==> src/rtl/ahb3lite_pkg.sv <==
// Shared AHB3-Lite encodings and the master's transfer-tracking state type.
package ahb3lite_pkg;

  localparam logic       HRESP_OKAY    = 1'b0;
  localparam logic       HRESP_ERROR   = 1'b1;

  localparam logic [1:0] HTRANS_IDLE   = 2'b00;
  localparam logic [1:0] HTRANS_NONSEQ = 2'b10;

  localparam logic [2:0] HBURST_SINGLE = 3'b000;

  localparam logic [2:0] HSIZE_BYTE    = 3'b000;
  localparam logic [2:0] HSIZE_HALF    = 3'b001;
  localparam logic [2:0] HSIZE_WORD    = 3'b010;

  localparam logic [3:0] HPROT_DATA_PRIV = 4'b0011;

  typedef enum logic [1:0] {
    ST_IDLE = 2'd0,
    ST_DATA = 2'd1,
    ST_ERR1 = 2'd2
  } ahb_state_e;

endpackage

==> src/rtl/ahb3lite_master.sv <==
// Single-transfer AHB3-Lite master: one command in, one NONSEQ out, one response
// back, with address/data pipelining and replay of an address phase cancelled by ERROR.
module ahb3lite_master
  import ahb3lite_pkg::*;
#(
  parameter int AHB_ADDR_WIDTH = 32,
  parameter int AHB_DATA_WIDTH = 32
) (
  input  logic                      HCLK,
  input  logic                      HRESETn,

  input  logic                      cmd_valid,
  output logic                      cmd_ready,
  input  logic                      cmd_write,
  input  logic [AHB_ADDR_WIDTH-1:0] cmd_addr,
  input  logic [2:0]                cmd_size,
  input  logic [AHB_DATA_WIDTH-1:0] cmd_wdata,

  output logic                      rsp_valid,
  output logic [AHB_DATA_WIDTH-1:0] rsp_rdata,
  output logic                      rsp_err,

  output logic [AHB_ADDR_WIDTH-1:0] HADDR,
  output logic [1:0]                HTRANS,
  output logic                      HWRITE,
  output logic [2:0]                HSIZE,
  output logic [2:0]                HBURST,
  output logic [3:0]                HPROT,
  output logic                      HMASTLOCK,
  output logic [AHB_DATA_WIDTH-1:0] HWDATA,

  input  logic [AHB_DATA_WIDTH-1:0] HRDATA,
  input  logic                      HREADY,
  input  logic                      HRESP
);

  ahb_state_e                r_state;
  logic [AHB_DATA_WIDTH-1:0] r_ap_wdata;
  logic                      r_dp_write;

  logic                      r_slot_vld;
  logic [AHB_ADDR_WIDTH-1:0] r_slot_addr;
  logic                      r_slot_write;
  logic [2:0]                r_slot_size;
  logic [AHB_DATA_WIDTH-1:0] r_slot_wdata;
  logic                      r_redrive;

  logic w_err_pending;
  logic w_retry_pending;
  logic w_accept;
  logic w_sample;
  logic w_complete;
  logic w_cancel;

  assign w_err_pending   = (r_state == ST_ERR1);
  assign w_retry_pending = r_slot_vld | r_redrive;
  assign cmd_ready       = HRESETn & HREADY & ~w_err_pending & ~w_retry_pending;
  assign w_accept        = cmd_valid & cmd_ready;
  assign w_sample        = HREADY & (HTRANS == HTRANS_NONSEQ) & ~w_err_pending;
  assign w_complete      = HREADY & (r_state != ST_IDLE);
  assign w_cancel        = (r_state == ST_DATA) & ~HREADY & (HRESP == HRESP_ERROR);

  always_ff @(posedge HCLK) begin
    HBURST    <= HBURST_SINGLE;
    HPROT     <= HPROT_DATA_PRIV;
    HMASTLOCK <= 1'b0;
    if (!HRESETn) begin
      r_state      <= ST_IDLE;
      HTRANS       <= HTRANS_IDLE;
      HADDR        <= '0;
      HWRITE       <= 1'b0;
      HSIZE        <= HSIZE_WORD;
      HWDATA       <= '0;
      r_ap_wdata   <= '0;
      r_dp_write   <= 1'b0;
      r_slot_vld   <= 1'b0;
      r_slot_addr  <= '0;
      r_slot_write <= 1'b0;
      r_slot_size  <= HSIZE_WORD;
      r_slot_wdata <= '0;
      r_redrive    <= 1'b0;
      rsp_valid    <= 1'b0;
      rsp_rdata    <= '0;
      rsp_err      <= 1'b0;
    end else begin
      rsp_valid <= w_complete;
      if (w_complete) begin
        rsp_err   <= w_err_pending | (HRESP == HRESP_ERROR);
        rsp_rdata <= r_dp_write ? '0 : HRDATA;
      end

      // Address phase: first ERROR cycle parks any pending NONSEQ in the retry slot.
      if (w_cancel) begin
        HTRANS    <= HTRANS_IDLE;
        r_redrive <= 1'b0;
        if (HTRANS == HTRANS_NONSEQ) begin
          r_slot_vld   <= 1'b1;
          r_slot_addr  <= HADDR;
          r_slot_write <= HWRITE;
          r_slot_size  <= HSIZE;
          r_slot_wdata <= r_ap_wdata;
        end
      end else if (w_err_pending) begin
        if (HREADY && r_slot_vld) begin
          HTRANS     <= HTRANS_NONSEQ;
          HADDR      <= r_slot_addr;
          HWRITE     <= r_slot_write;
          HSIZE      <= r_slot_size;
          r_ap_wdata <= r_slot_wdata;
          r_slot_vld <= 1'b0;
          r_redrive  <= 1'b1;
        end
      end else if (HREADY) begin
        r_redrive <= 1'b0;
        if (w_accept) begin
          HTRANS     <= HTRANS_NONSEQ;
          HADDR      <= cmd_addr;
          HWRITE     <= cmd_write;
          HSIZE      <= cmd_size;
          r_ap_wdata <= cmd_wdata;
        end else begin
          HTRANS <= HTRANS_IDLE;
        end
      end

      // Data phase
      if (w_sample) begin
        HWDATA     <= HWRITE ? r_ap_wdata : '0;
        r_dp_write <= HWRITE;
      end

      // A replayed address phase has no data phase yet, so ERR1 always
      // returns to IDLE and the replay is picked up when it is sampled.
      case (r_state)
        ST_IDLE: if (w_sample) r_state <= ST_DATA;
        ST_DATA: begin
          if (w_cancel)    r_state <= ST_ERR1;
          else if (HREADY) r_state <= w_sample ? ST_DATA : ST_IDLE;
        end
        ST_ERR1: if (HREADY) r_state <= ST_IDLE;
        default: r_state <= ST_IDLE;
      endcase
    end
  end

endmodule
==> config.mk <==
export PLATFORM = asap7
export DESIGN_NAME = ahb3lite_master
export DESIGN_NICKNAME = d
export VERILOG_FILES = /design/src/rtl/ahb3lite_pkg.sv /design/src/rtl/ahb3lite_master.sv
export SDC_FILE = /design/constraint.sdc
export NUM_CORES = 1
export LEC_CHECK = 0
export BUFFER_PORTS_ARGS = -buffer_cell BUFx3_ASAP7_75t_R
export CAP_MARGIN = 5
export CORE_UTILIZATION = 46
export CORNER = TC
export DETAILED_ROUTE_END_ITERATION = 8
export GPL_TIMING_DRIVEN = 0
export PLACE_DENSITY = 0.7
export SLEW_MARGIN = 15
export SYNTH_ARGS = -nofsm -noshare
export SYNTH_HDL_FRONTEND = slang
export SYNTH_SLANG_ARGS = --single-unit
export TNS_END_PERCENT = 1
==> constraint.sdc <==
# times in ps, capacitances in fF
create_clock -name HCLK -period 300 [get_ports HCLK]
set_input_delay 45 -clock HCLK [delete_from_list [all_inputs] [get_ports HCLK]]
set_output_delay 45 -clock HCLK [all_outputs]
set_load 2 [all_outputs]
==> Flow_metrics.wiki, run 1 <==
{| class="wikitable"
! Metric !! Value
|-
| Root buf cell || BUFx4_ASAP7_75t_R
|-
| CTS tree || built
|-
| Fin crit period || 301 ps
|-
| Final nets || 1,616
|-
| Power per Cell Area || 9340 mW/mm^2
|-
| Post-synth top flop || DFFHQNx1_ASAP7_75t_R
|-
| Count of final max-slew check failures || 0
|-
| Number of I/O pins || 218
|-
| Result of the run || complete, but fails checks
|-
| Initial detailed-routing violation count || 267
|-
| Routed vias || 11.5k
|-
| Total leakage power || 0.184 uW
|-
| Area inside the core boundary || 311 sq um
|-
| Maximum number of pins on one net before global-route repair || 13
|-
| Fraction of power consumed by sequential logic || 49.1%
|-
| CP endpoint kind || flip-flop
|-
| Filler-free cell count of the finished design || 1,660
|-
| CTS Buf Count || 25
|-
| Register bit total from synthesis || 208
|-
| Kind of launch point of the worst setup path || flip-flop
|-
| Required time worst endpoint || 380 ps
|-
| Total of endpoints with negative setup slack in the final report || 3
|-
| Maximum buffer depth of the clock tree || 3
|-
| Final number of hold-violating endpoints || 0
|-
| Crit path arrival time || 381 ps
|-
| Netlist cell types || 25
|-
| Share of final-layout standard cells stronger than drive strength 1 || 49.0%
|-
| Count of warnings emitted by yosys || 1
|-
| Detail Placement HPWL || 2390 microns
|-
| Share of synthesized flip-flops with an asynchronous set or reset || 0%
|-
| Number of instances in the synthesized netlist || 1,106
|-
| Full die area || 391 sq um
|-
| Maximum Capacitance Violations || 0
|-
| Area of the mapped netlist || 145 sq um
|-
| Worst Tran Pin Value || 104 ps
|-
| Post-route total power || 1740 uW
|-
| Sw frac || 22.8%
|-
| Combinational Power Share || 12.4%
|-
| VDD IR max || 3.02 mV
|-
| Pre-Repair DR Iteration Count || 4
|-
| Avg Cell Area, Syn || 0.131 sq um
|-
| Reg-to-reg slack, setup || -0.5 ps
|-
| Routed wire length || 3490 microns
|-
| Crit path top cell by count || OA211x2_ASAP7_75t_R
|-
| Layout Skew || 8.73 ps
|-
| Number of remaining DRC errors || 0
|-
| List of cells traversed by the critical path || AND3x1, OA211x2, BUFx12f, BUFx3, AOI21x1, BUFx6f, BUFx4f, OA211x2
|-
| Ant. Diodes || 0
|-
| Overall Global Routing Usage || 10.4%
|-
| Clock-pin slew on the worst setup and hold paths || 17 ps
|-
| Vias per std cell || 6.90
|-
| Number of instances in the placed design || 1,449
|-
| Delay contributed by the slowest stage of the critical path || 55 ps
|-
| Area of the multi-input gates || 66.3 sq um
|-
| Initial core utilization || 46.7%
|-
| Fraction of the cycle the final worst path needs || 100%
|-
| Final critical-path setup slack || -0.524 ps
|-
| Critical-path maximum fanout || 10
|-
| CTS sink count || 208
|-
| Wire length of the first global-routing pass || 5320 microns
|-
| Later-pin clock latency in the skew report || 99 ps
|-
| Horizontal extent of the die || 19.8 microns
|-
| H-tree Lvls || 1
|-
| Worst slack, placed || -10.4 ps
|-
| Worst min-delay path class || input pin to flip-flop
|-
| Worst setup path category || flip-flop to flip-flop
|-
| GRT Residual Overflow || 0
|-
| Count of input and output buffers || 206
|-
| Row Count || 65
|-
| Weighted congestion reported at the end of routability-driven placement || 0.566
|-
| Internal Dissipation || 1340 uW
|-
| Setup TNS || -1.19 ps
|-
| Worst slew margin relative to its limit || 67.6%
|-
| Top achievable clock speed || 3330 MHz
|-
| Unrepaired setup endpoints after global routing || yes
|-
| Antenna viol nets, final || 0
|-
| Fillers || 1,581
|-
| Switch Pwr || 396 uW
|-
| Clock group share of total power || 38.4%
|-
| Via count of the first global-routing pass || 10.7k
|-
| Failing checks || negative setup slack
|-
| Sequential cell area || 60.7 sq um
|-
| Die extent in y || 19.8 microns
|-
| Average wire per cell in the routed design || 2.10 microns
|-
| Share of synthesized area occupied by flip-flops and latches || 41.8%
|-
| Layout overhead on the synthesized area || 28.2%
|-
| Hold Worst Slack || 4.66 ps
|-
| Highest-delay cell along the critical path || DFFHQNx1_ASAP7_75t_R
|}
==> cell usage after synthesis (all sizes together), types with 2 or more instances <==
| cell | instances | area (sq um) |
|---|---|---|
| AO32 | 32 | 3.73 |
| BUF | 118 | 9.04 |
| OA211 | 137 | 16.0 |
| NAND2 | 105 | 9.19 |
| DFFHQN | 208 | 60.7 |
| OA21 | 4 | 0.408 |
| AOI21 | 33 | 3.85 |
| AO211 | 69 | 16.1 |
| OR3 | 36 | 3.15 |
| OAI21 | 3 | 0.350 |
| AO21 | 72 | 6.30 |
| AND3 | 72 | 6.30 |
| AND2 | 2 | 0.175 |
| INV | 208 | 9.11 |
==> path summary, 6_finish.rpt <==
path                         end     startpoint  cells past startpoint
setup / recovery  r_ap_wdata[15]     r_slot_vld                      8
hold / removal     rsp_rdata[12]     HRDATA[12]                      4
setup reg to reg  r_ap_wdata[15]     r_slot_vld                      8
hold reg to reg        HWDATA[1]  r_ap_wdata[1]                      2
==> per-layer routing <==
layer / GRT usage (%) / up-vias / wire length (microns)
M1: - / 4545 / -
M2: 23.9 / 6054 / 1310
M3: 21.4 / 696 / 1670
M4: 2.53 / 162 / 357
M5: 2.62 / 0 / 152
M6: 0 / 0 / 0
M7: 0 / - / 0
==> cell usage in the layout (no fill, tap or decap), drive strengths merged <==
| cell | n |
|---|---|
| AND2 | 2 |
| AND3 | 72 |
| AND4 | 1 |
| AND5 | 1 |
| AO21 | 72 |
| AO211 | 69 |
| AO32 | 32 |
| AOI21 | 33 |
| AOI211 | 1 |
| BUF | 533 |
| DFFHQN | 208 |
| INV | 210 |
| NAND2 | 105 |
| NOR2 | 1 |
| OA21 | 4 |
| OA211 | 137 |
| OAI21 | 3 |
| OR3 | 36 |
| OR4 | 1 |
| TIEHI | 2 |
| TIELO | 7 |
==> area by class of cell <==
| class | instances | area share (%) |
|---|---|---|
| Multi-Input combinational cell | 570 | 35.6 |
| Sequential cell | 208 | 32.6 |
| Timing Repair Buffer | 373 | 16.3 |
| Buffer | 116 | 4.94 |
| Inverter | 208 | 4.90 |
| Clock buffer | 44 | 3.31 |
| Tap cell | 130 | 2.04 |
| Tie cell | 9 | 0.212 |
| Clock inverter | 2 | 0.0783 |
==> power by group through the flow <==
| stage | combinational (uW) | clock (uW) | sequential [uW] |
|---|---|---|---|
| finish | 216 | 668 | 854 |
| global route | 226 | 699 | 854 |
| CTS | 210 | 672 | 855 |
| detailed placement | 177 | 0 | 881 |
| global placement | 177 | 0 | 881 |
| floorplan | 117 | 0 | 880 |
==> stage by stage <==
stage / utilization (%) / area (sq um)
after floorplan: - / 145
after global placement: 53.8 / 167
after detailed placement: 53.8 / 167
after CTS: 59.2 / 184
after global routing: 59.9 / 186
final: 59.9 / 186
==> critical path, delay by kind of cell (launching register included) <==
kind	cells	cell delay, ps
compound gates	3	100
buf+inv	4	103
flops	1	55
simple gates	1	21
==> cells by family (layout without fill, tap and decap cells) <==
family                 count (synthesis)  count (layout)  synth area share, %
and+or+nand+nor                      219             219                 13.4
AOI/OAI and AO/OA                    351             351                 32.3
DFF                                  208             208                 41.8
other                                  2               9               0.0603
buffers and inverters                326             743                 12.5
==> sequential cells by signal (all words and copies together), names as in the netlist <==
name and cells:
rsp_valid 1, rsp_err 1, HADDR 32, HTRANS 1, r_ap_wdata 32, r_dp_write 1, HSIZE 3, r_slot_size 3
r_state 2, HWDATA 32, r_slot_vld 1, HWRITE 1, r_slot_write 1, r_slot_wdata 32, r_redrive 1, rsp_rdata 32
r_slot_addr 32
==> repair_timing <==
| item | 4_1_cts | 5_1_grt |
|---|---|---|
| hold buffers | 137 | 24 |
| setup endpoints to repair | 21 | 88 |
| resized for setup | 3 | 9 |
| hold endpoints to repair | 102 | 24 |
| setup buffers | 5 | 1 |
(Power assumes the default switching activity.)
==> run 2, diff against run 1 <==
Settings changed: CORE_UTILIZATION 46 to 40, PLACE_DENSITY 0.7 to unset.
==> run 2 against run 1 <==
  * The flow now finishes without violations
  * Sequential cell count unchanged
  * Count of clock-buffer cells in the layout grew 5
  * Clock skew shrank 1.1 ps
  * Utilization fell by 7.9 points
  * Worst hold slack worse by 1.4 ps
  * Non-clock buffer count up 1
  * First-iteration DRC count is 0.75% higher
==> Flow_metrics.wiki, run 2 (synthesized netlist as in run 1, its figures left out) <==
{| class="wikitable"
! Metric !! Value
|-
| Result of the run || finished clean
|-
| Overall Global Routing Usage || 9.68% (-0.71 points)
|-
| Power per Cell Area || 9500 mW/mm^2 (+1.7%)
|-
| Maximum Capacitance Violations || 0 (unchanged)
|-
| Worst Tran Pin Value || 107 ps (+3.40 ps)
|-
| Fraction of power consumed by sequential logic || 48.3% (-0.8 points)
|-
| Clock-pin slew on the worst setup and hold paths || 16 ps (about the same)
|-
| Count of final max-slew check failures || 0 (unchanged)
|-
| H-tree Lvls || 1 (unchanged)
|-
| Weighted congestion reported at the end of routability-driven placement || 0.558 (-1.5%)
|-
| Unrepaired setup endpoints after global routing || yes
|-
| Routed vias || 11.5k (+0.0087%)
|-
| Hold-critical path depth || 4 (unchanged)
|-
| Root buf cell || BUFx4_ASAP7_75t_R
|-
| CTS tree || built
|-
| CP endpoint kind || flip-flop
|-
| Kind of launch point of the worst setup path || flip-flop
|-
| Layout overhead on the synthesized area || 28.5%
|-
| Final number of hold-violating endpoints || 0 (unchanged)
|-
| Total of endpoints with negative setup slack in the final report || 0 (-3)
|-
| Internal Dissipation || 1370 uW (+2.2%)
|-
| Via count of the first global-routing pass || 10.7k (+0.16%)
|-
| Die extent in y || 21.1 microns (+6.5%)
|-
| Fraction of the cycle the final worst path needs || 99.2% (-0.93 points)
|-
| Average wire per cell in the routed design || 2.18 microns (+3.8%)
|-
| Top achievable clock speed || 3360 MHz (+0.94%)
|-
| Most frequent cells in the layout || BUFx2_ASAP7_75t_R (276), BUFx3_ASAP7_75t_R (225), DFFHQNx1_ASAP7_75t_R (208)
|-
| Share of final-layout standard cells stronger than drive strength 1 || 49.2% (+0.13 points)
|-
| Hold Worst Slack || 3.30 ps (-1.36 ps)
|-
| Initial detailed-routing violation count || 269 (+0.75%)
|-
| Final nets || 1,619 (+0.19%)
|-
| Worst setup path category || flip-flop to flip-flop
|-
| Switch Pwr || 400 uW (+1.0%)
|-
| Count of input and output buffers || 206 (unchanged)
|-
| Worst min-delay path class || input pin to flip-flop
|-
| Most frequent standard cell in the layout excluding fill and tap cells || BUFx2_ASAP7_75t_R
|-
| Crit path arrival time || 380 ps (about the same)
|-
| Combinational Power Share || 12.1% (-0.3 points)
|-
| Area inside the core boundary || 359 sq um (+16%)
|-
| Critical-path maximum fanout || 10 (unchanged)
|-
| Routed wire length || 3650 microns (+4.7%)
|-
| Worst slew margin relative to its limit || 66.6% (-1.1 points)
|-
| Number of I/O pins || 218 (unchanged)
|-
| Ant. Diodes || 0 (unchanged)
|-
| Full die area || 443 sq um (+13%)
|-
| Fin crit period || 298 ps (-2.80 ps)
|-
| Vias per std cell || 6.84 (-0.83%)
|-
| Required time worst endpoint || 382 ps (about the same)
|-
| Maximum buffer depth of the clock tree || 3 (unchanged)
|-
| CTS sink count || 208 (unchanged)
|-
| Setup TNS || 0 ps (+1.19 ps)
|-
| Antenna viol nets, final || 0 (unchanged)
|-
| Clock group share of total power || 39.6% (+1.2 points)
|-
| GRT Residual Overflow || 0 (unchanged)
|-
| Initial core utilization || 40.4% (-6.3 points)
|-
| Number of remaining DRC errors || 0 (unchanged)
|-
| Fillers || 1,863 (+18%)
|-
| Register-to-Register Path Depth || 7 (-1)
|-
| Detail Placement HPWL || 2530 microns (+5.9%)
|-
| Row Count || 70 (+7.7%)
|-
| Wire length of the first global-routing pass || 5520 microns (+3.8%)
|-
| Sw frac || 22.6% (-0.20 points)
|-
| Horizontal extent of the die || 21.1 microns (+6.5%)
|-
| Total leakage power || 0.184 uW (about the same)
|-
| Layout Skew || 7.62 ps (-1.11 ps)
|-
| VDD IR max || 2.54 mV (-16%)
|-
| Share of the core filled with cells || 51.9% (-7.9 points)
|-
| Later-pin clock latency in the skew report || 99 ps (about the same)
|-
| CTS Buf Count || 27 (+8.0%)
|-
| Maximum number of pins on one net before global-route repair || 13 (unchanged)
|-
| Pre-Repair DR Iteration Count || 4 (unchanged)
|}
[run 2: cell count changes in the layout (fill, tap and decap cells not counted)]
cell	previous run	this run
BUFx3_ASAP7_75t_R	220	225
BUFx24_ASAP7_75t_R	0	1
BUFx4f_ASAP7_75t_R	11	8
BUFx6f_ASAP7_75t_R	3	2
BUFx12f_ASAP7_75t_R	1	0
BUFx2_ASAP7_75t_R	270	276
BUFx8_ASAP7_75t_R	22	24
BUFx10_ASAP7_75t_R	3	0
INVx2_ASAP7_75t_R	1	0
INVx3_ASAP7_75t_R	2	1
[run 2: final cells by class]
cell class	instances	area (sq um)	share of cell area (%)
Multi-Input combinational cell	570	66.3	35.6
Sequential cell	208	60.7	32.5
Timing Repair Buffer	374	30.4	16.3
Inverter	208	9.13	4.89
Buffer	116	8.86	4.75
Clock buffer	49	6.74	3.61
Tap cell	140	4.08	2.19
Tie cell	9	0.394	0.211
[run 2: critical path: stages (launching register included)]
cell,delay (ps)
DFFHQNx1_ASAP7_75t_R,66
INVx1_ASAP7_75t_R,20
BUFx3_ASAP7_75t_R,33
AO211x2_ASAP7_75t_R,38
BUFx2_ASAP7_75t_R,38
BUFx2_ASAP7_75t_R,50
NAND2x1_ASAP7_75t_R,17
AOI21x1_ASAP7_75t_R,14
[run 2: through the flow]
stage                     cells  setup slack, ps  cell area, sq um  total power [uW]
after global routing       1674            -7.61               187              1820
after floorplan            1113             32.7               145               997
after CTS                  1654            -2.93               185              1780
after global placement     1459            -13.9               168              1060
final                      1674             2.28               187              1770
after detailed placement   1459            -17.7               168              1060
[run 2: power groups by stage]
stage | combinational (uW) | sequential [uW] | clock [uW]
after global routing | 225 | 854 | 738
after floorplan | 117 | 880 | 0
after detailed placement | 179 | 881 | 0
after global placement | 178 | 881 | 0
after CTS | 211 | 855 | 709
final | 215 | 855 | 702
[run 2: path summary, 6_finish.rpt]
| check | start | to | slack [ps] |
|---|---|---|---|
| worst min-delay path | HRDATA[31] | rsp_rdata[31] | 3 |
| worst min register to register | r_ap_wdata[2] | HWDATA[2] | 64 |
| worst max-delay path | r_state[1] | HWDATA[1] | 2 |
| worst max register to register | r_state[1] | HWDATA[1] | 2 |
[run 2: timing repair]
action                                  4_1_cts  5_1_grt
setup buffers                                 7        0
hold buffers                                140       21
endpoints found under the hold margin       101       21
gates resized for setup                       4        3
endpoints found under the setup margin       36       61
pin swaps                                     0        2
[run 2: layer usage]
metal  global-route usage [%]  routed length (microns)  vias up
M7                          0                        0        -
M6                          0                        0        0
M5                       2.41                      156        2
M4                       2.54                      335      172
M3                       19.6                     1720      671
M2                       22.6                     1440     6061
M1                          -                        -     4552
==> run 3, diff against run 2 <==
Settings changed: BUFFER_PORTS_ARGS -buffer_cell BUFx3_ASAP7_75t_R to unset, CORE_UTILIZATION 40 to 63, DONT_BUFFER_PORTS set to 1, PLACE_DENSITY set to 0.81.
==> run 3 against run 2 <==
  * Die area is 33% lower
  * Power is 4.8% lower
  * Clock power is 7.7% lower
  * Worst hold slack better by 0.30 ps
  * Wire length is 5.9% lower
  * Combinational power is 15% lower
  * Global-route usage is 3.9 points higher
  * Via count is 1.9% lower
  * Largest power group unchanged
==> Flow_metrics.wiki, run 3 (synthesized netlist as in run 1, its figures left out) <==
{| class="wikitable"
! Metric !! Value
|-
| Count of input and output buffers || 0 (-100%)
|-
| Full die area || 295 sq um (-33%)
|-
| Placed cell areas || 149 sq um (-11%)
|-
| Worst setup path category || flip-flop to output pin
|-
| Number of remaining DRC errors || 0 (unchanged)
|-
| CTS Buf Count || 25 (-7.4%)
|-
| Final instance area || 172 sq um (-7.7%)
|-
| Number of I/O pins || 218 (unchanged)
|-
| Layout Skew || 7.55 ps (-0.0720 ps)
|-
| Ant. Diodes || 0 (unchanged)
|-
| Later-pin clock latency in the skew report || 96 ps (-2 ps)
|-
| Pre-Repair DR Iteration Count || 4 (unchanged)
|-
| Top achievable clock speed || 3350 MHz (-0.13%)
|-
| Most frequent cells in the layout || BUFx2_ASAP7_75t_R (337), DFFHQNx1_ASAP7_75t_R (208), INVx1_ASAP7_75t_R (207)
|-
| VDD IR max || 5.75 mV (+130%)
|-
| Horizontal extent of the die || 17.2 microns (-18%)
|-
| Vias per std cell || 7.50 (+9.5%)
|-
| Area inside the core boundary || 225 sq um (-37%)
|-
| Fraction of the cycle the final worst path needs || 99.4% (+0.13 points)
|-
| Weighted congestion reported at the end of routability-driven placement || 0.580 (+4.0%)
|-
| CP endpoint kind || output pin
|-
| Filler-free cell count of the finished design || 1,499 (-10%)
|-
| Worst Tran Pin Value || 105 ps (-2.17 ps)
|-
| Final number of hold-violating endpoints || 0 (unchanged)
|-
| Unrepaired setup endpoints after global routing || yes
|-
| Average wire per cell in the routed design || 2.29 microns (+5.1%)
|-
| Maximum Capacitance Violations || 0 (unchanged)
|-
| Critical-path maximum fanout || 10 (unchanged)
|-
| Power per Cell Area || 9790 mW/mm^2 (+3.1%)
|-
| CTS tree || built
|-
| GRT Residual Overflow || 0 (unchanged)
|-
| Fin crit period || 298 ps (+0.392 ps)
|-
| Sequential cell area || 60.7 sq um (unchanged)
|-
| Launch instance of the worst min-delay path || cmd_wdata[0]
|-
| Area of the multi-input gates || 66.3 sq um (about the same)
|-
| Detail Placement HPWL || 2240 microns (-12%)
|-
| Routed wire length || 3430 microns (-5.9%)
|-
| Worst min-delay path class || input pin to flip-flop
|-
| Die extent in y || 17.2 microns (-18%)
|-
| H-tree Lvls || 1 (unchanged)
|-
| Register-to-Register Path Depth || 8 (+1)
|-
| Most frequent standard cell in the layout excluding fill and tap cells || BUFx2_ASAP7_75t_R
|-
| Fillers || 1,029 (-45%)
|-
| Antenna viol nets, final || 0 (unchanged)
|-
| Timing startpoint of the critical path || r_slot_vld
|-
| Critical R2R Launch || r_slot_vld
|-
| Maximum buffer depth of the clock tree || 3 (unchanged)
|-
| Final nets || 1,484 (-8.3%)
|-
| Delay contributed by the slowest stage of the critical path || 56 ps (-11 ps)
|-
| Required time worst endpoint || 255 ps (-127 ps)
|-
| Total of endpoints with negative setup slack in the final report || 0 (unchanged)
|-
| Total leakage power || 0.161 uW (-13%)
|-
| Worst slew margin relative to its limit || 67.3% (+0.68 points)
|-
| Maximum number of pins on one net before global-route repair || 13 (unchanged)
|-
| Share of final-layout standard cells stronger than drive strength 1 || 43.8% (-5.4 points)
|-
| Hold-critical path depth || 3 (-1)
|-
| Result of the run || finished clean
|-
| Routed vias || 11.2k (-1.9%)
|-
| Number of instances in the placed design || 1,223 (-16%)
|-
| Overall Global Routing Usage || 13.6% (+3.9 points)
|-
| Reg-to-reg slack, setup || 9 ps (+7 ps)
|-
| Kind of launch point of the worst setup path || flip-flop
|-
| Layout overhead on the synthesized area || 18.7%
|-
| Crit path arrival time || 253 ps (-126 ps)
|-
| Root buf cell || BUFx4_ASAP7_75t_R
|-
| CTS sink count || 208 (unchanged)
|-
| List of cells traversed by the critical path || AND3x1, OA211x2, BUFx6f, BUFx12f
|-
| Initial detailed-routing violation count || 206 (-23%)
|-
| Initial core utilization || 64.7% (+24 points)
|-
| Clock-pin slew on the worst setup and hold paths || 16 ps (about the same)
|-
| Highest-delay cell along the critical path || DFFHQNx1_ASAP7_75t_R
|-
| Count of final max-slew check failures || 0 (unchanged)
|-
| Via count of the first global-routing pass || 10.5k (-2.1%)
|-
| Wire length of the first global-routing pass || 5320 microns (-3.7%)
|-
| Row Count || 55 (-21%)
|}
[run 3: path summary, 6_finish.rpt]
check                                endpoint
worst max-delay path                cmd_ready
worst min-delay path            r_ap_wdata[0]
worst min register to register      HWDATA[6]
worst max register to register  r_ap_wdata[5]
[run 3: layer usage]
metal  wire, microns  track usage [%]
M2              1180             29.6
M3              1660             28.4
M4               421             4.09
M5               179             4.21
M6                 0                0
M7                 0                0
[run 3: metrics by stage]
step / setup WS (ps) / power (uW) / util, % / setup TNS [ps] / hold WS, ps
after floorplan: 32.7 / 997 / - / 0 / 56.3
after global placement: -0.939 / 1010 / 66.2 / -2.91 / 56.3
after detailed placement: -4.02 / 1010 / 66.2 / -49.4 / 56.6
after CTS: -0.799 / 1680 / 76.1 / -0.799 / 0.00342
after global routing: -5.81 / 1720 / 76.7 / -5.81 / 0.0713
final: 1.89 / 1690 / 76.7 / 0 / 3.60
[run 3: critical path, delay by kind of cell (launching register included)]
kind,cells,cell delay [ps]
DFF,1,56
buffers and inverters,2,40
AOI/OAI and AO/OA,1,37
and+or+nand+nor,1,21
[run 3: power by group]
part | leakage [uW] | internal [uW] | switching, uW
Clock | 0.00786 | 360 | 289
Sequential | 0.0458 | 845 | 9.96
Combinational | 0.107 | 96.2 | 86.8
Total | 0.161 | 1300 | 385
[run 3: cell type report]
class	instances	share of cell area [%]
buffer	117	5.33
clock buffer	36	3.31
clock inverter	1	0.0846
inverter	208	5.29
multi-input combinational	570	38.5
sequential	208	35.2
tap	110	1.86
tie	9	0.229
timing repair buffer	240	10.2
[run 3: what timing repair did]
item	4_1_cts	5_1_grt
hold buffers	218	17
pin swaps	0	0
gates resized for setup	4	3
setup endpoints to repair	24	26
setup buffers	4	1
endpoints found under the hold margin	105	17
